The PDK used here is ASAP7 with modified .lib files: the timing, capacitance and power values were changed, while the .lef, .gds and wire RC files are unchanged. All results below are for the modified .lib, and differ from what the original PDK gives.

[src/rtl/mem_port_arbiter.sv]
// mem_port_arbiter
//   Shares one single-port memory between an instruction-fetch requester (I)
//   and a data requester (D). It grants one port at a time, alternates
//   between ports when both keep requesting, and waits for MemAck with a
//   timeout. A timeout completes the access with read data 32'hDEAD_BEEF
//   and Err set.
//
// Parameters
//   TIMEOUT  maximum BUSY cycles without MemAck (1..255)
//   PRI_D    port that wins ties: 1 = data port, 0 = instruction port
//
// Ports
//   clk, RegReset                  clock, asynchronous active-low reset
//   IReq, IAddr                    fetch request and address
//   IRdata, IDone                  fetch read data and completion pulse
//   DReq, DWe, DAddr, DWdata       data request, store flag, address, store data
//   DRdata, DDone                  load data and completion pulse
//   StallF, StallM                 requester waiting (combinational)
//   Err                            the last completion was a timeout
//   MemReq, MemWe, MemAddr, MemWdata   memory request side
//   MemRdata, MemAck               memory response side
module mem_port_arbiter #(
  parameter int unsigned TIMEOUT = 15,
  parameter bit          PRI_D   = 1'b1
) (
  input  logic        clk,
  input  logic        RegReset,
  input  logic        IReq,
  input  logic [31:0] IAddr,
  output logic [31:0] IRdata,
  output logic        IDone,
  input  logic        DReq,
  input  logic        DWe,
  input  logic [31:0] DAddr,
  input  logic [31:0] DWdata,
  output logic [31:0] DRdata,
  output logic        DDone,
  output logic        StallF,
  output logic        StallM,
  output logic        Err,
  output logic        MemReq,
  output logic        MemWe,
  output logic [31:0] MemAddr,
  output logic [31:0] MemWdata,
  input  logic [31:0] MemRdata,
  input  logic        MemAck
);

  typedef enum logic [2:0] {
    S_IDLE,
    S_BUSY_I,
    S_BUSY_D,
    S_DONE_I,
    S_DONE_D
  } state_t;

  localparam logic [7:0]  CNT_LAST     = 8'(TIMEOUT - 1);
  localparam logic [31:0] TIMEOUT_DATA = 32'hDEAD_BEEF;

  state_t      r_state;
  state_t      w_state_nxt;
  logic [1:0]  r_rst_sync;
  logic [7:0]  r_cnt;
  logic        r_last_win;   // 1 = data port completed last, 0 = fetch port
  logic [31:0] r_addr;
  logic [31:0] r_wdata;
  logic        r_we;
  logic [31:0] r_irdata;
  logic [31:0] r_drdata;
  logic        r_err;

  logic        w_run;
  logic        w_busy;
  logic        w_timeout;
  logic        w_pick_d;

  // Reset release is re-timed through two flops so the FSM only starts
  // moving once the deassertion is safely synchronous to clk.
  // NOTE: clocked state is always written with non-blocking assignments so
  // every flop samples the values from before the edge.
  always_ff @(posedge clk or negedge RegReset) begin
    if (!RegReset) r_rst_sync <= 2'b00;
    else           r_rst_sync <= {r_rst_sync[0], 1'b1};
  end

  assign w_run     = r_rst_sync[1];
  assign w_busy    = (r_state == S_BUSY_I) || (r_state == S_BUSY_D);
  assign w_timeout = w_busy && !MemAck && (r_cnt == CNT_LAST);
  // Under contention the priority winner is granted unless it also won the
  // previous transaction, in which case the other port goes first.
  assign w_pick_d  = (r_last_win == PRI_D) ? !PRI_D : PRI_D;

  // NOTE: the next state gets a default before the case so that every path
  // assigns it and no latch is inferred.
  always_comb begin
    w_state_nxt = r_state;
    case (r_state)
      S_IDLE: begin
        if (IReq && DReq) w_state_nxt = w_pick_d ? S_BUSY_D : S_BUSY_I;
        else if (IReq)    w_state_nxt = S_BUSY_I;
        else if (DReq)    w_state_nxt = S_BUSY_D;
      end
      S_BUSY_I: if (MemAck || w_timeout) w_state_nxt = S_DONE_I;
      S_BUSY_D: if (MemAck || w_timeout) w_state_nxt = S_DONE_D;
      S_DONE_I,
      S_DONE_D: w_state_nxt = S_IDLE;
      default:  w_state_nxt = S_IDLE;
    endcase
  end

  always_ff @(posedge clk or negedge RegReset) begin
    if (!RegReset) r_state <= S_IDLE;
    else if (w_run) r_state <= w_state_nxt;
  end

  // NOTE: the latched request and read-data registers are reset too, because
  // the read-data and Err outputs must read zero while in reset.
  always_ff @(posedge clk or negedge RegReset) begin
    if (!RegReset) begin
      r_cnt      <= '0;
      r_last_win <= 1'b0;
      r_addr     <= '0;
      r_wdata    <= '0;
      r_we       <= 1'b0;
      r_irdata   <= '0;
      r_drdata   <= '0;
      r_err      <= 1'b0;
    end else if (w_run) begin
      case (r_state)
        S_IDLE: begin
          // Requester inputs are captured only on the grant edge.
          if (w_state_nxt == S_BUSY_I) begin
            r_addr  <= IAddr;
            r_we    <= 1'b0;
            r_wdata <= '0;
            r_cnt   <= '0;
          end else if (w_state_nxt == S_BUSY_D) begin
            r_addr  <= DAddr;
            r_we    <= DWe;
            r_wdata <= DWdata;
            r_cnt   <= '0;
          end
        end
        S_BUSY_I, S_BUSY_D: begin
          // MemAck takes precedence over a timeout in the same cycle.
          if (MemAck) begin
            if (r_state == S_BUSY_I) r_irdata <= MemRdata;
            else                     r_drdata <= MemRdata;
            r_err <= 1'b0;
          end else if (w_timeout) begin
            if (r_state == S_BUSY_I) r_irdata <= TIMEOUT_DATA;
            else                     r_drdata <= TIMEOUT_DATA;
            r_err <= 1'b1;
          end else begin
            r_cnt <= r_cnt + 8'd1;
          end
        end
        S_DONE_I: r_last_win <= 1'b0;
        S_DONE_D: r_last_win <= 1'b1;
        default:  ;
      endcase
    end
  end

  assign MemReq   = w_busy;
  assign MemWe    = (r_state == S_BUSY_D) && r_we;
  assign MemAddr  = w_busy ? r_addr  : '0;
  assign MemWdata = w_busy ? r_wdata : '0;

  assign IDone  = (r_state == S_DONE_I);
  assign DDone  = (r_state == S_DONE_D);
  assign IRdata = r_irdata;
  assign DRdata = r_drdata;
  assign Err    = r_err;

  // Stalls are gated by reset so every output reads zero while in reset.
  assign StallF = RegReset && IReq && !IDone;
  assign StallM = RegReset && DReq && !DDone;

endmodule
[config.mk]
export PLATFORM = asap7
export DESIGN_NAME = mem_port_arbiter
export DESIGN_NICKNAME = d
export VERILOG_FILES = /design/src/rtl/mem_port_arbiter.sv
export SDC_FILE = /design/constraint.sdc
export NUM_CORES = 1
export LEC_CHECK = 0
export ABC_AREA = 1
export BUFFER_PORTS_ARGS = -buffer_cell BUFx2_ASAP7_75t_R
export CORE_AREA = 0.8 0.8 17 17.2
export CORNER = WC
export DETAILED_ROUTE_END_ITERATION = 8
export DIE_AREA = 0 0 17.8 18
export PLACE_DENSITY = 0.78
export SLEW_MARGIN = 20
export SYNTH_ARGS = -nofsm -noshare
export SYNTH_HDL_FRONTEND = slang
export SYNTH_SLANG_ARGS = --single-unit
export WC_NLDM_LIB_FILES = /design/modified/asap7sc7p5t_AO_RVT_SS_nldm_211120.lib /design/modified/asap7sc7p5t_INVBUF_RVT_SS_nldm_220122.lib /design/modified/asap7sc7p5t_OA_RVT_SS_nldm_211120.lib /design/modified/asap7sc7p5t_SIMPLE_RVT_SS_nldm_211120.lib /design/modified/asap7sc7p5t_SEQ_RVT_SS_nldm_220123.lib
[constraint.sdc]
# times in ps, capacitances in fF
create_clock -name clk -period 260 [get_ports clk]
set_input_delay 0 -clock clk [delete_from_list [all_inputs] [get_ports clk]]
set_output_delay 0 -clock clk [all_outputs]
set_load 0.5 [all_outputs]
[asap7_excerpts/config.mk]
# Some lines of asap7/config.mk
# A value set with ?= is a default, which the design's own settings replace.
export DONT_USE_CELLS          = *x1p*_ASAP7* *xp*_ASAP7*
export DONT_USE_CELLS          += SDF* ICG*
export PLACE_DENSITY ?= 0.60
export MIN_ROUTING_LAYER       ?= M2
export MIN_CLK_ROUTING_LAYER   ?= M4
export MAX_ROUTING_LAYER       ?= M7
[asap7_excerpts/tech.lef]
# Some lines of asap7/lef/asap7_tech_1x_201209.lef
LAYER M1
  TYPE ROUTING ;
  DIRECTION VERTICAL ;
  PITCH 0.036 ;
  WIDTH 0.018 ;
END M1
LAYER M2
  TYPE ROUTING ;
  DIRECTION HORIZONTAL ;
  WIDTH 0.018 ;
  PITCH 0.045 0.036 ;
END M2
LAYER M3
  TYPE ROUTING ;
  DIRECTION VERTICAL ;
  PITCH 0.036 ;
  WIDTH 0.018 ;
END M3
LAYER M4
  TYPE ROUTING ;
  DIRECTION HORIZONTAL ;
  PITCH 0.048 ;
  WIDTH 0.024 ;
END M4
LAYER M5
  TYPE ROUTING ;
  DIRECTION VERTICAL ;
  PITCH 0.048 ;
  WIDTH 0.024 ;
END M5
LAYER M6
  TYPE ROUTING ;
  DIRECTION HORIZONTAL ;
  PITCH 0.064 ;
  WIDTH 0.032 ;
END M6
LAYER M7
  TYPE ROUTING ;
  DIRECTION VERTICAL ;
  PITCH 0.064 ;
  WIDTH 0.032 ;
  TYPE ROUTING ;
  DIRECTION VERTICAL ;
END M7
# Some lines of asap7/lef/asap7sc7p5t_28_R_1x_220121a.lef
SITE asap7sc7p5t
  CLASS CORE ;
  SIZE 0.054 BY 0.270 ;
END asap7sc7p5t
[asap7_excerpts/setRC.tcl]
# Some lines of asap7/setRC.tcl
# Resistance in kohm and capacitance in fF, per um of wire. Final timing uses extracted values instead.
set_layer_rc -layer M2 -resistance 4.62311E-02 -capacitance 1.84542E-01
set_layer_rc -layer M3 -resistance 3.63251E-02 -capacitance 1.53955E-01
set_layer_rc -layer M4 -resistance 2.03083E-02 -capacitance 1.89434E-01
set_layer_rc -layer M5 -resistance 1.93005E-02 -capacitance 1.71593E-01
set_layer_rc -layer M6 -resistance 1.18619E-02 -capacitance 1.76146E-01
set_layer_rc -layer M7 -resistance 1.25311E-02 -capacitance 1.47030E-01
set_wire_rc -signal -resistance 3.23151E-02 -capacitance 1.73323E-01
set_wire_rc -clock -resistance 5.13971E-02 -capacitance 1.44549E-01
[asap7_excerpts/modified/cells.lib]
/* modified .lib (not the original values) */
/* Excerpt of the modified library that the flow read. Cells: for some kinds of gate, the type with
   the most instances after synthesis (run 1). Some cells of the worst setup path after synthesis
   (run 1) are included. Some of that path's arcs have their delay table, with only the index points
   near the path's slews and loads. The other tables are samples, cut to their first index points.
   All files have the units and conditions of the first. Other cells, attributes and tables are
   omitted. */
/* /design/modified/asap7sc7p5t_AO_RVT_SS_nldm_211120.lib (modified) */
library (asap7sc7p5t_AO_RVT_SS_nldm_211120) {
  delay_model : table_lookup;
  capacitive_load_unit (1,ff);
  leakage_power_unit : "1pW";
  time_unit : "1ps";
  voltage_unit : "1V";
  nom_voltage : 0.63;
  lu_table_template (delay_template_7x7_x1) {
    variable_1 : input_net_transition;
    variable_2 : total_output_net_capacitance;
  }
  power_lut_template (power_template_7x7_x1) {
    variable_1 : input_transition_time;
    variable_2 : total_output_net_capacitance;
  }
  cell (AO21x1_ASAP7_75t_R) {
    area : 0.08748;
    leakage_power () {
      value : 1707.26;
    }
    pin (Y) {
      direction : output;
      function : "(A1 * A2) + (B)";
      max_capacitance : 46.08;
      internal_power () {
        related_pin : "B";
        when : "(!A1 * !A2)";
        rise_power (power_template_7x7_x1) {
          index_1 ("5, 10");
          index_2 ("0.72, 1.44");
          values ( \
            "0.0693566, 0.0716318", \
            "0.0673476, 0.0697108" \
          );
        }
      }
    }
    pin (A1) {
      direction : input;
      capacitance : 0.529941;
    }
    pin (A2) {
      direction : input;
      capacitance : 0.5441;
    }
    pin (B) {
      direction : input;
      capacitance : 0.545015;
    }
  }
  cell (AOI21x1_ASAP7_75t_R) {
    area : 0.11664;
    pin (Y) {
      direction : output;
      function : "(!A1 * !B) + (!A2 * !B)";
      max_capacitance : 23.04;
      timing () {
        related_pin : "A2";
        timing_sense : negative_unate;
        timing_type : combinational;
        cell_rise (delay_template_7x7_x1) {
          index_1 ("5, 10, 20");
          index_2 ("2.88, 5.76, 11.52");
          values ( \
            "16.8721, 27.6321, 49.138", \
            "17.7353, 28.5032, 49.9929", \
            "19.2819, 30.0611, 51.5537" \
          );
        }
      }
    }
    pin (A1) {
      direction : input;
      capacitance : 1.06033;
    }
    pin (A2) {
      direction : input;
      capacitance : 0.911913;
    }
    pin (B) {
      direction : input;
      capacitance : 1.09834;
    }
  }
}
/* /design/modified/asap7sc7p5t_INVBUF_RVT_SS_nldm_220122.lib (modified) */
library (asap7sc7p5t_INVBUF_RVT_SS_nldm_211120) {
  lu_table_template (delay_template_7x7_x1) {
    variable_1 : input_net_transition;
    variable_2 : total_output_net_capacitance;
  }
  cell (BUFx12f_ASAP7_75t_R) {
    area : 0.26244;
    pin (Y) {
      direction : output;
      function : "A";
      max_capacitance : 368.64;
      timing () {
        related_pin : "A";
        timing_sense : positive_unate;
        timing_type : combinational;
        cell_fall (delay_template_7x7_x1) {
          index_1 ("10, 20, 40");
          index_2 ("5.76, 11.52, 23.04");
          values ( \
            "18.869, 21.4371, 25.7789", \
            "21.5039, 24.0797, 28.3743", \
            "26.5698, 29.2048, 33.5267" \
          );
        }
      }
    }
    pin (A) {
      direction : input;
      capacitance : 1.78415;
    }
  }
  cell (BUFx2_ASAP7_75t_R) {
    area : 0.0729;
    leakage_power () {
      value : 2753.41;
    }
    pin (Y) {
      direction : output;
      function : "A";
      max_capacitance : 92.16;
    }
    pin (A) {
      direction : input;
      capacitance : 0.41533;
    }
  }
  cell (INVx1_ASAP7_75t_R) {
    area : 0.04374;
    leakage_power () {
      value : 685.943;
    }
    pin (Y) {
      direction : output;
      function : "!A";
      max_capacitance : 46.08;
      timing () {
        related_pin : "A";
        timing_sense : negative_unate;
        timing_type : combinational;
        cell_fall (delay_template_7x7_x1) {
          index_1 ("20, 40");
          index_2 ("0.72, 1.44");
          values ( \
            "6.79386, 8.80423", \
            "9.16108, 12.0021" \
          );
        }
      }
    }
    pin (A) {
      direction : input;
      capacitance : 0.665581;
    }
  }
}
/* /design/modified/asap7sc7p5t_OA_RVT_SS_nldm_211120.lib (modified) */
library (asap7sc7p5t_OA_RVT_SS_nldm_211120) {
  lu_table_template (delay_template_7x7_x1) {
    variable_1 : input_net_transition;
    variable_2 : total_output_net_capacitance;
  }
  power_lut_template (power_template_7x7_x1) {
    variable_1 : input_transition_time;
    variable_2 : total_output_net_capacitance;
  }
  cell (OAI21x1_ASAP7_75t_R) {
    area : 0.11664;
    leakage_power () {
      value : 2825.63;
    }
    pin (Y) {
      direction : output;
      function : "(!A1 * !A2) + (!B)";
      max_capacitance : 46.08;
      timing () {
        related_pin : "A2";
        timing_sense : negative_unate;
        timing_type : combinational;
        cell_fall (delay_template_7x7_x1) {
          index_1 ("20, 40");
          index_2 ("1.44, 2.88");
          values ( \
            "10.22, 13.738", \
            "12.7283, 16.6809" \
          );
        }
      }
      internal_power () {
        related_pin : "B";
        when : "(!A1 * A2)";
        rise_power (power_template_7x7_x1) {
          index_1 ("5, 10, 20");
          index_2 ("0.72, 1.44, 2.88");
          values ( \
            "0.197838, 0.200313, 0.202485", \
            "0.194321, 0.196791, 0.200293", \
            "0.189579, 0.192906, 0.19524" \
          );
        }
      }
    }
    pin (A1) {
      direction : input;
      capacitance : 1.05909;
    }
    pin (A2) {
      direction : input;
      capacitance : 0.900598;
    }
    pin (B) {
      direction : input;
      capacitance : 1.20259;
    }
  }
}
/* /design/modified/asap7sc7p5t_SIMPLE_RVT_SS_nldm_211120.lib (modified) */
library (asap7sc7p5t_SIMPLE_RVT_SS_nldm_211120) {
  lu_table_template (delay_template_7x7_x1) {
    variable_1 : input_net_transition;
    variable_2 : total_output_net_capacitance;
  }
  cell (AND3x1_ASAP7_75t_R) {
    area : 0.08748;
    leakage_power () {
      value : 1583.19;
    }
    pin (Y) {
      direction : output;
      function : "(A * B * C)";
      max_capacitance : 46.08;
      timing () {
        related_pin : "A";
        timing_sense : positive_unate;
        timing_type : combinational;
        cell_rise (delay_template_7x7_x1) {
          index_1 ("5, 10");
          index_2 ("0.72, 1.44, 2.88");
          values ( \
            "25.5668, 30.2177, 38.2865", \
            "26.5318, 31.1554, 39.2472" \
          );
        }
      }
    }
    pin (A) {
      direction : input;
      capacitance : 0.548668;
    }
    pin (B) {
      direction : input;
      capacitance : 0.511133;
    }
    pin (C) {
      direction : input;
      capacitance : 0.510343;
    }
  }
  cell (NAND2x1_ASAP7_75t_R) {
    area : 0.08748;
    leakage_power () {
      value : 1203.48;
    }
    pin (Y) {
      direction : output;
      function : "(!A) + (!B)";
      max_capacitance : 46.08;
      timing () {
        related_pin : "A";
        timing_sense : negative_unate;
        timing_type : combinational;
        cell_rise (delay_template_7x7_x1) {
          index_1 ("5, 10");
          index_2 ("0.72, 1.44");
          values ( \
            "13.8885, 18.2924", \
            "15.414, 19.8557" \
          );
        }
      }
    }
    pin (A) {
      direction : input;
      capacitance : 0.813911;
    }
    pin (B) {
      direction : input;
      capacitance : 0.813511;
    }
  }
  cell (NOR2x1_ASAP7_75t_R) {
    area : 0.08748;
    leakage_power () {
      value : 1988.22;
    }
    pin (Y) {
      direction : output;
      function : "(!A * !B)";
      max_capacitance : 46.08;
    }
    pin (A) {
      direction : input;
      capacitance : 1.00602;
    }
    pin (B) {
      direction : input;
      capacitance : 1.02255;
    }
  }
  cell (NOR3x1_ASAP7_75t_R) {
    area : 0.16038;
    pin (Y) {
      direction : output;
      function : "(!A * !B * !C)";
      max_capacitance : 46.08;
      timing () {
        related_pin : "B";
        timing_sense : negative_unate;
        timing_type : combinational;
        cell_fall (delay_template_7x7_x1) {
          index_1 ("20, 40");
          index_2 ("2.88, 5.76");
          values ( \
            "18.2884, 26.8301", \
            "22.9289, 31.4387" \
          );
        }
      }
    }
    pin (A) {
      direction : input;
      capacitance : 1.32322;
    }
    pin (B) {
      direction : input;
      capacitance : 1.28266;
    }
    pin (C) {
      direction : input;
      capacitance : 1.23438;
    }
  }
  cell (OR3x1_ASAP7_75t_R) {
    area : 0.08748;
    leakage_power () {
      value : 1033.5;
    }
    pin (Y) {
      direction : output;
      function : "(A) + (B) + (C)";
      max_capacitance : 46.08;
      timing () {
        related_pin : "A";
        timing_sense : positive_unate;
        timing_type : combinational;
        cell_rise (delay_template_7x7_x1) {
          index_1 ("5, 10, 20");
          index_2 ("0.72, 1.44, 2.88");
          values ( \
            "17.3257, 21.7149, 30.1256", \
            "18.8964, 23.3072, 31.7575", \
            "22.0288, 26.4162, 34.7704" \
          );
        }
      }
    }
    pin (A) {
      direction : input;
      capacitance : 0.598605;
    }
    pin (B) {
      direction : input;
      capacitance : 0.556884;
    }
    pin (C) {
      direction : input;
      capacitance : 0.557452;
    }
  }
  cell (TIEHIx1_ASAP7_75t_R) {
    area : 0.04374;
    leakage_power () {
      value : 1.59121;
    }
    pin (H) {
      direction : output;
      function : "1";
    }
  }
}
/* /design/modified/asap7sc7p5t_SEQ_RVT_SS_nldm_220123.lib (modified) */
library (asap7sc7p5t_SEQ_RVT_SS_nldm_220123) {
  lu_table_template (delay_template_7x7) {
    variable_1 : input_net_transition;
    variable_2 : total_output_net_capacitance;
  }
  power_lut_template (passive_power_template_7x1) {
    variable_1 : input_transition_time;
  }
  cell (DFFASRHQNx1_ASAP7_75t_R) {
    area : 0.37908;
    leakage_power () {
      value : 4484.92;
    }
    pin (QN) {
      direction : output;
      function : "IQN";
      max_capacitance : 46.08;
      timing () {
        related_pin : "CLK";
        timing_sense : non_unate;
        timing_type : rising_edge;
        cell_fall (delay_template_7x7) {
          index_1 ("5, 10");
          index_2 ("2.88, 5.76");
          values ( \
            "71.6869, 85.8664", \
            "72.9675, 87.1373" \
          );
        }
      }
    }
    pin (CLK) {
      direction : input;
      capacitance : 0.468701;
      internal_power () {
        when : "(!D * !RESETN * !SETN * !QN)";
        rise_power (passive_power_template_7x1) {
          index_1 ("5, 10, 20");
          values ( \
            "0.208023, 0.206482, 0.204042" \
          );
        }
      }
    }
    pin (D) {
      direction : input;
      capacitance : 0.570036;
    }
    pin (RESETN) {
      direction : input;
      capacitance : 0.760347;
    }
    pin (SETN) {
      direction : input;
      capacitance : 1.10852;
    }
    ff (IQN,IQNN) {
      clear : "!SETN";
      clocked_on : "CLK";
      next_state : "!D";
      preset : "!RESETN";
    }
  }
}
# results with the modified .lib
* Word level (Yosys, flattened, before mapping)
Cells that the tools add are included.
** Word-level totals
- Logic and storage cells :: 78
- Output and inout bits :: 135
- Bits of input ports :: 134
- Register bits after elaboration :: 144
** Operators by class
- Add/sub/neg operators :: 1
- Equal/unequal tests :: 10
- Multiplexer cells :: 31
- Reductions and logical operators :: 25
- Bitwise logic cells :: 1
** Operators with widths (number)
- $mux W32 :: 14
- $mux W8 :: 4
- $pmux W8 S2 :: 1
- $mux W3 :: 5
- $eq A3 B2 Y1 const B :: 3
- $pmux W3 S3 :: 1
- $add A8 B1 Y8 const B :: 1
- $eq A8 B4 Y1 const B :: 1
- $logic_and A1 B1 Y1 :: 8
- $reduce_and A4 Y1 :: 2
- $reduce_bool A2 Y1 :: 4
- $eq A3 B1 Y1 const B :: 2
- $reduce_and A3 Y1 :: 2
- $reduce_and A5 Y1 :: 1
- $mux W1 :: 4
- $ne A2 B2 Y1 const B :: 2
- $eq A3 B3 Y1 const B :: 1
- $logic_not A1 Y1 :: 3
- $logic_not A3 Y1 :: 1
- $ne A3 B3 Y1 const B :: 1
- $logic_or A1 B1 Y1 :: 2
- $mux W2 :: 1
- $pmux W1 S2 :: 1
- $reduce_and A2 Y1 :: 1
- 2 further kinds :: 2

* Logic depth before layout (Yosys ltp)
Gate-level depths: netlist (run 1).
- Word-level depth :: 11
- Gate-level depth with buffers :: 13
- Mapped depth without buffers :: 11

* Worst setup path after synthesis (run 1)
Ideal clock, no wire load.
- Path type :: register to register
- Start point :: register r_state[0]
- End point :: register r_addr[0]
- Library setup time :: 23.2 ps
- Required time :: 236.8 ps
- Stages on the path, launching flop included :: 12
- Setup slack :: -36.0 ps
- Buffers on the path :: 2
- Arrival :: 272.8 ps
- Period minus slack after synthesis :: 296.0 ps
- Cell sequence :: DFFASRHQNx1 -> INVx1 -> NOR3x1 -> OAI21x1 -> INVx1 -> AOI21x1 -> NOR2x1 -> NOR3x1 -> OAI21x1 -> BUFx12f -> BUFx12f -> OAI21x1
** On the way
- Word-level cells in the longest chain between the ends :: 10
- Elaborated cells between the ends (all ways) :: 18
- Those cells by class :: eq/ne: 4; mux: 7; reduce/logical: 7
** RTL lines
- from (decl) :: RTL line 60 : state_t r_state;
- from (signal assigned) :: RTL line 113 : else if (w_run) r_state <= w_state_nxt;
- $eq A3 B1 Y1 or $eq A3 B2 Y1 (tied branches) :: RTL line 87, 97
- $logic_or A1 B1 Y1 :: RTL line 87 : assign w_busy = (r_state == S_BUSY_I) || (r_state == S_BUSY_D);
- $logic_and A1 B1 Y1 (2 in series) :: RTL line 88 : assign w_timeout = w_busy && !MemAck && (r_cnt == CNT_LAST);
- $logic_or A1 B1 Y1 :: RTL line 103, 104
- $mux W3, on equally long branches :: RTL line 104, 103
- $pmux W3 S3 :: RTL line 97 : case (r_state)
- $eq A3 B1 Y1 or $eq A3 B2 Y1 (tied branches) :: RTL line 132, 137
- $reduce_bool A2 Y1 (no line)
- $reduce_and A3 Y1 (no line)
- to (signal assigned) :: RTL line 133 : r_addr <= IAddr;
- to (signal assigned) :: RTL line 138 : r_addr <= DAddr;
- to (decl) :: RTL line 65 : logic [31:0] r_addr;
Parallel ways exist; a longest one is shown, timed or not.
A chain may end at the register's enable or synchronous reset.

* Worst setup path after layout (run 1)
- Start point :: register r_state[1]
- End point :: register r_addr[1]
The elaborated chain is that of the path after synthesis.

* Use of the excerpt's cells after synthesis (run 1)
** Cells by type
- INVx1 :: number 254, area of all instances 11.110 um2
- OAI21x1 :: number 218, area of all instances 25.428 um2
- DFFASRHQNx1 :: number 144, area of all instances 54.588 um2
- AO21x1 :: number 140, area of all instances 12.247 um2
- NAND2x1 :: number 40, area of all instances 3.499 um2
- BUFx2 :: number 39, area of all instances 2.843 um2
- AND3x1 :: number 21, area of all instances 1.837 um2
- NOR2x1 :: number 19, area of all instances 1.662 um2
- BUFx12f :: number 9, area of all instances 2.362 um2
- NOR3x1 :: number 3, area of all instances 0.481 um2
- OR3x1 :: number 3, area of all instances 0.262 um2
- AOI21x1 :: number 2, area of all instances 0.233 um2
- TIEHIx1 :: number 1, area of all instances 0.044 um2
- other types (11) :: number 91, area of all instances 9.637 um2
- total :: number 984, area of all instances 126.234 um2

* Cell delays on the worst setup path before layout (run 1)
Ideal clock, no wire load.
** Launch
- Path type :: register to register
- Launch clock arrival :: 0.0 ps
** Arcs
- DFFASRHQNx1 :: pins CLK to QN, edges rise to fall, input slew 0.0 ps, fanout 4, load 2.94 fF, arc delay 70.7 ps, output arrival 70.7 ps
- INVx1 :: pins A to Y, edges fall to rise, input slew 41.9 ps, fanout 4, load 3.28 fF, arc delay 20.4 ps, output arrival 91.2 ps
- NOR3x1 :: pins B to Y, edges rise to fall, input slew 28.0 ps, fanout 4, load 3.73 fF, arc delay 22.6 ps, output arrival 113.8 ps
- OAI21x1 :: pins A1 to Y, edges fall to rise, input slew 31.1 ps, fanout 3, load 2.78 fF, arc delay 20.3 ps, output arrival 134.1 ps
- INVx1 :: pins A to Y, edges rise to fall, input slew 29.8 ps, fanout 1, load 0.91 fF, arc delay 8.6 ps, output arrival 142.7 ps
- AOI21x1 :: pins A2 to Y, edges fall to rise, input slew 8.7 ps, fanout 3, load 4.11 fF, arc delay 22.1 ps, output arrival 164.8 ps
- NOR2x1 :: pins B to Y, edges rise to fall, input slew 40.6 ps, fanout 2, load 1.81 fF, arc delay 16.8 ps, output arrival 181.6 ps
- NOR3x1 :: pins B to Y, edges fall to rise, input slew 16.9 ps, fanout 3, load 3.08 fF, arc delay 21.2 ps, output arrival 202.8 ps
- OAI21x1 :: pins A2 to Y, edges rise to fall, input slew 34.0 ps, fanout 2, load 2.27 fF, arc delay 14.2 ps, output arrival 216.9 ps
- BUFx12f :: pins A to Y, edges fall to fall, input slew 17.6 ps, fanout 10, load 14.16 fF, arc delay 24.4 ps, output arrival 241.4 ps
- BUFx12f :: pins A to Y, edges fall to fall, input slew 15.0 ps, fanout 10, load 10.49 fF, arc delay 22.3 ps, output arrival 263.7 ps
- OAI21x1 :: pins A1 to Y, edges fall to rise, input slew 12.6 ps, fanout 1, load 0.57 fF, arc delay 9.1 ps, output arrival 272.8 ps
** At the end point
- Arrival :: 272.8 ps
- Required time :: 236.8 ps
- Setup slack :: -36.0 ps

# results with the modified .lib
==> results.toml, run 1 <==
[logic_synthesis]
ys_ff_latch = 144
synth_top_cell_by_area = "DFFASRHQNx1"
synth_compound_area_frac = 0.341
syn_avg_cell_area_sq_um = 0.128
yosysSeqAreaShare = 0.432
netlist_area_sq_um = 126
yosysWarnings = 1
synth_fa_ha_area_frac = 0
yosys-top-cells-area = "DFFASRHQNx1 (43%), OAI21x1 (20%), AO21x1 (9.7%)"
yosys.area_share.simple = 0.0731
synth_top_area_frac = 0.432
synth_cells = 984
synth_cell_types = 24
synth_xor_area_frac = 0
synth_comb_area_leader = "compound AO/OA/AOI/OAI gates"

[detailed_routing]
dr_total_vias = 13800
drc = 0
first_iter_violations = 254
drt_first_pass_iters = 4
wirelength_um = 4760
wl_per_cell_um = 2.29
postRouteAntennaNets = 0
vias_per_cell = 6.66

[global_route]
overflow = 0
grt_max_degree = 49
grt_usage = 0.145
grt_pass1_vias = 11900
grt_first_pass_wirelength_um = 5970

[clocking]
cts_sinks = 144
cts_inserted_buffers = 17
clockBufferDepth = 2
h-tree-depth = 4
ctsRootBufferMaster = "BUFx4"
clkTransAtPathRegs_ps = 21
clk-insertion-delay-late_ps = 84
cts_tree = "built"

[placed_design]
dp.cells = 1526
place.detailed.hpwl_um = 2220
place_congestion = 0.542
numPortBuffers = 268
place_area_sq_um = 156

[timing]
finalHoldViolCount = 7
fmax_ghz = 3.10
final.setup.tns_ps = -8935
layout_min_cycle_time_ps = 323
hold-worst-slack_ps = -3.33
maxSlewHeadroom = 0.446
fin_ws_ps = -62.5
rsz0062_at_grt = "yes"
setup_viol = 206
slew_viol_final = 0
period_share = 1.24
skew_ps = 6.12
worstMarginPinSlew_ps = 177

[min_path]
hp-class = "in2async"

[cells_and_area]
instances_no_fill = 2077
area_delta_synth_final_pct = 64.5
nets = 2078
n_antenna_cell = 0
final_common_cell = "BUFx2"
drive_gt1_frac = 0.501
final_cell_mix = "BUFx2 (713), INVx1 (247), OAI21x1 (218)"
fillers = 899
post-route-cell-area_sq_um = 208

[pwr]
p_clk_frac = 0.159
p_total_mw = 2.98
p_int_mw = 1.70
p_sw_mw = 1.28
pwr-share-seq = 0.311
p_sw_frac = 0.429
peakVddDrop_mv = 8.03
leakagePower_nw = 3330
combPwrFrac = 0.530
power_density_nw_per_um2 = 14400

[setup_path]
worstPathArrival_ps = 382
critical_path_class = "reg2reg"
endpoint_kind = "register"
start_kind = "register"
cp_data_required_time_ps = 320
cp_max_fo = 28

[floorplan]
io_pins = 269
coreArea_sq_um = 262
fp.dieH_um = 18
rows = 60
dieWidth_um = 17.8
dieArea_sq_um = 320
initial_core_util = 0.483

[outcome]
outcome = "complete, but fails checks"
violations = "negative hold slack, negative setup slack"

[job]
cap_viol_max_count = 0
-- metrics by stage --
step,worst slack [ps],util
after floorplan,-33.5,-
after CTS,-41.5,0.737
after global routing,-62.0,0.794
final,-62.5,0.794
after detailed placement,-26.1,0.598
after global placement,-17.9,0.598
-- cells by family after synthesis --
group / Yosys count
other: 1
AND/OR/NAND/NOR: 100
buffers and inverters: 329
AO/OA/AOI/OAI: 410
flip-flops: 144
-- power groups by stage --
stage	clock [mW]	combinational, mW	sequential [mW]
after floorplan	0	0.951	0.905
after global placement	0	1.23	0.915
after detailed placement	0	1.25	0.919
after CTS	0.466	1.42	0.910
after global routing	0.486	1.64	0.937
final	0.473	1.58	0.928
-- state kept, by name, indices dropped and copies added (netlist names) --
name and count:
DRdata 32, Err 1, IRdata 32, r_addr 32
r_cnt 8, r_last_win 1, r_rst_sync 2, r_state 3
r_wdata 32, r_we 1
-- critical path, stage by stage, from the launching register on --
cell and delay, ps:
DFFASRHQNx1 66, BUFx3 25, BUFx6f 17, NAND2x2 17
NOR2x1 14, NAND3x1 28, OAI21x1 21, NOR3x1 24
OAI21x1 19, BUFx10 36, OAI21x1 18
-- final timing paths --
kind	startpoint	endpoint	slack (ps)	cells after the start
worst max-delay path	r_state[1]	r_addr[1]	-63	10
worst min-delay path	RegReset	r_cnt[3]	-3	5
worst max register to register	r_state[1]	r_addr[1]	-63	10
worst min register to register	r_rst_sync[0]	r_rst_sync[1]	43	1
max in group asynchronous	RegReset	r_wdata[29]	186	5
min in group clk	MemAck	Err	3	5
-- Yosys cell counts --
| cell type | instances |
|---|---|
| AND2x2 | 9 |
| AND2x4 | 2 |
| AND3x1 | 21 |
| AND4x1 | 1 |
| AO21x1 | 140 |
| AOI21x1 | 2 |
| BUFx12f | 9 |
| BUFx2 | 39 |
| BUFx3 | 9 |
| BUFx4 | 1 |
| BUFx4f | 2 |
| BUFx6f | 12 |
| DFFASRHQNx1 | 144 |
| INVx1 | 254 |
| INVx2 | 3 |
| NAND2x1 | 40 |
| NAND3x1 | 1 |
| NOR2x1 | 19 |
| NOR2x2 | 1 |
| NOR3x1 | 3 |
| OA21x2 | 50 |
| OAI21x1 | 218 |
| OR3x1 | 3 |
| TIEHIx1 | 1 |
-- layer usage --
metal / wire length [um] / global-route usage / up-vias
M1: - / - / 4847
M2: 1230 / 0.299 / 7128
M3: 2560 / 0.324 / 1531
M4: 660 / 0.0422 / 336
M5: 302 / 0.0373 / 0
M6: 0 / 0 / 0
M7: 0 / 0 / -
-- what timing repair did --
| action | CTS | global route |
|---|---|---|
| endpoints found under the setup margin | 206 | 210 |
| gates resized for setup | 108 | 38 |
| endpoints found under the hold margin | 275 | 65 |
| cloned | 12 | 5 |
| pin swaps | 11 | 18 |
| setup buffers | 18 | 5 |
| hold buffers | 318 | 162 |
-- area by class of cell --
cell class / count / area [sq um] / share of cell area
tie: 145 / 6.34 / 0.0305
multi-input combinational: 510 / 52.8 / 0.254
inverter: 257 / 11.6 / 0.0559
timing repair buffer: 866 / 72.3 / 0.348
sequential: 144 / 54.6 / 0.263
clock buffer: 17 / 3.37 / 0.0162
timing repair inverter: 3 / 0.321 / 0.00154
clock inverter: 15 / 2.84 / 0.0137
tap: 120 / 3.50 / 0.0169
Note: power is estimated with default switching activity, not from simulation.
==> inputs of run 2 (changes only) <==
--- a/config.mk
+++ b/config.mk
@@ -7,11 +7,12 @@
 export LEC_CHECK = 0
 export ABC_AREA = 1
 export BUFFER_PORTS_ARGS = -buffer_cell BUFx2_ASAP7_75t_R
-export CORE_AREA = 0.8 0.8 17 17.2
+export CORE_AREA = 0.8 0.8 16.8 17
 export CORNER = WC
+export CTS_BUF_LIST = BUFx4_ASAP7_75t_R BUFx8_ASAP7_75t_R
 export DETAILED_ROUTE_END_ITERATION = 8
-export DIE_AREA = 0 0 17.8 18
-export PLACE_DENSITY = 0.78
+export DIE_AREA = 0 0 17.6 17.8
+export PLACE_DENSITY = 0.8
 export SLEW_MARGIN = 20
 export SYNTH_ARGS = -nofsm -noshare
 export SYNTH_HDL_FRONTEND = slang
# results with the modified .lib
==> run 2 against run 1 <==
The flow still finishes with violations (negative hold slack, negative setup slack). Total power grew 6.7%. Utilization rose by 5.7 points. Worst setup slack lost 8.1 ps. Highest routed layer unchanged.
==> results.toml, run 2 (same netlist as run 1, synthesis figures left out) <==
[timing]
finalHoldViolCount = 1
slew_viol_final = 0
layout_min_cycle_time_ps = 331
fin_ws_ps = -70.7
maxSlewHeadroom = 0.572
setup_viol = 209
skew_ps = 6.59
worstMarginPinSlew_ps = 137
period_share = 1.27
fmax_ghz = 3.02
rsz0062_at_grt = "yes"
hold-worst-slack_ps = -0.265

[setup_path]
start_kind = "register"
rrSetupSlack_ps = -71
timing.rr.start = "r_state[0]"
critical_path_class = "reg2reg"
endpoint_kind = "register"
startpoint = "r_state[0]"
worstPathArrival_ps = 388
cp_data_required_time_ps = 317
reg2reg_depth = 12
reg2reg_to = "r_wdata[0]"
cp_max_fo = 12

[global_route]
use_m4 = 0.0511
grt_max_degree = 58
grt_usage = 0.163
gr-usage-m2 = 0.325
grt_pass1_vias = 12600
overflow = 0
grt_busiest_layer = "M3"
gr-usage-m3 = 0.368
grt_first_pass_wirelength_um = 6480

[placed_design]
place_congestion = 0.551
numPortBuffers = 268
place.detailed.hpwl_um = 2260
place_area_sq_um = 158
dp_slack_ps = -28.8

[outcome]
outcome = "complete, but fails checks"
violations = "negative hold slack, negative setup slack"

[pwr]
p_total_mw = 3.18
peakVddDrop_mv = 7.45
leakagePower_nw = 3760
power_density_nw_per_um2 = 14700

[cells_and_area]
nets = 2112
final_cell_mix = "BUFx2 (659), INVx1 (248), OAI21x1 (219)"
utilization = 0.851
final_common_cell = "BUFx2"
n_antenna_cell = 0
drive_gt1_frac = 0.512
post-route-cell-area_sq_um = 217
area_delta_synth_final_pct = 71.6

[min_path]
min_to = "r_addr[3]"
min_from = "DAddr[3]"
worstHoldPathCells = 8
hp-class = "in2reg"

[floorplan]
dieArea_sq_um = 313
io_pins = 269
initial_core_util = 0.496
coreArea_sq_um = 255
fp.dieH_um = 17.8
rows = 59
dieWidth_um = 17.6

[clocking]
cts_inserted_buffers = 17
clk-insertion-delay-late_ps = 81
clkTransAtPathRegs_ps = 24
cts_sinks = 144
h-tree-depth = 4
cts_tree = "built"
ctsRootBufferMaster = "BUFx4"
clockBufferDepth = 2

[detailed_routing]
wl_per_cell_um = 2.66
m3_length_um = 2920
first_iter_violations = 404
postRouteAntennaNets = 0
vias_per_cell = 7.14
m4_length_um = 865
drt_first_pass_iters = 6
dr_total_vias = 15100
drc = 0
wirelength_um = 5610
wl_m2_um = 1320

[job]
cap_viol_max_count = 0
## run 2: cell count changes in the layout (fill, tap and decap cells not counted), moves of 7 or more
| cell | before | now |
|---|---|---|
| BUFx10 | 18 | 0 |
| BUFx12f | 26 | 53 |
| BUFx2 | 713 | 659 |
| BUFx3 | 90 | 127 |
| BUFx6f | 31 | 53 |
| BUFx8 | 1 | 16 |
| INVx4 | 2 | 9 |
## run 2: layout make-up
type	instances	area (sq um)
Clock buffer	17	2.90
Clock inverter	15	2.41
Fill cell	672	38.0
Inverter	257	11.7
Multi-Input combinational cell	512	53.5
Sequential cell	144	54.6
Tap cell	118	3.44
Tie cell	145	6.34
Timing Repair Buffer	896	81.3
Timing Repair inverter	5	0.510
## run 2: through the flow
stage	TNS [ps]	instances	hold WS (ps)
after floorplan	-2964	1128	-19.5
after CTS	-6273	1945	-28.6
after global routing	-11329	2109	-1.47
after global placement	-2520	1539	11.1
after detailed placement	-2946	1539	11.4
final	-10236	2109	-0.265
## run 2: per-layer routing
layer / up-vias / part of all wire
M5: 0 / 0.092
M4: 441 / 0.15
M7: - / 0
M6: 0 / 0
M1: 4918 / -
M3: 1999 / 0.52
M2: 7700 / 0.23
## run 2: repair_timing
action                                 4_1_cts  5_1_grt
resized for setup                          196       92
gates cloned                                28       13
pin swaps                                   55       75
endpoints found under the hold margin      274       62
setup endpoints to repair                  209      209
setup buffers                               24       20
hold buffers                               325      134
## run 2: worst max-delay path by stage
stage                     cells after the start  slack [ps]           to
after floorplan                              11         -34   r_wdata[1]
after global placement                       11         -25  r_wdata[20]
after detailed placement                     11         -29  r_wdata[13]
after CTS                                    10         -42  MemAddr[10]
after global routing                         12         -75   r_wdata[0]
final                                        12         -71   r_wdata[0]
## run 2: power by group
part | switching, mW | internal (mW)
registers | 0.137 | 0.801
clock network | 0.263 | 0.175
logic | 0.985 | 0.816
## run 2: critical path, stage by stage (launching register included)
cell and delay (ps):
DFFASRHQNx1 71, BUFx3 30, NOR3x2 14, BUFx6f 20
INVx4 6, BUFx3 19, NOR2x1 14, NOR3x1 21
BUFx6f 26, INVx6 16, BUFx12f 24, NAND2x1 21
OAI21x1 15
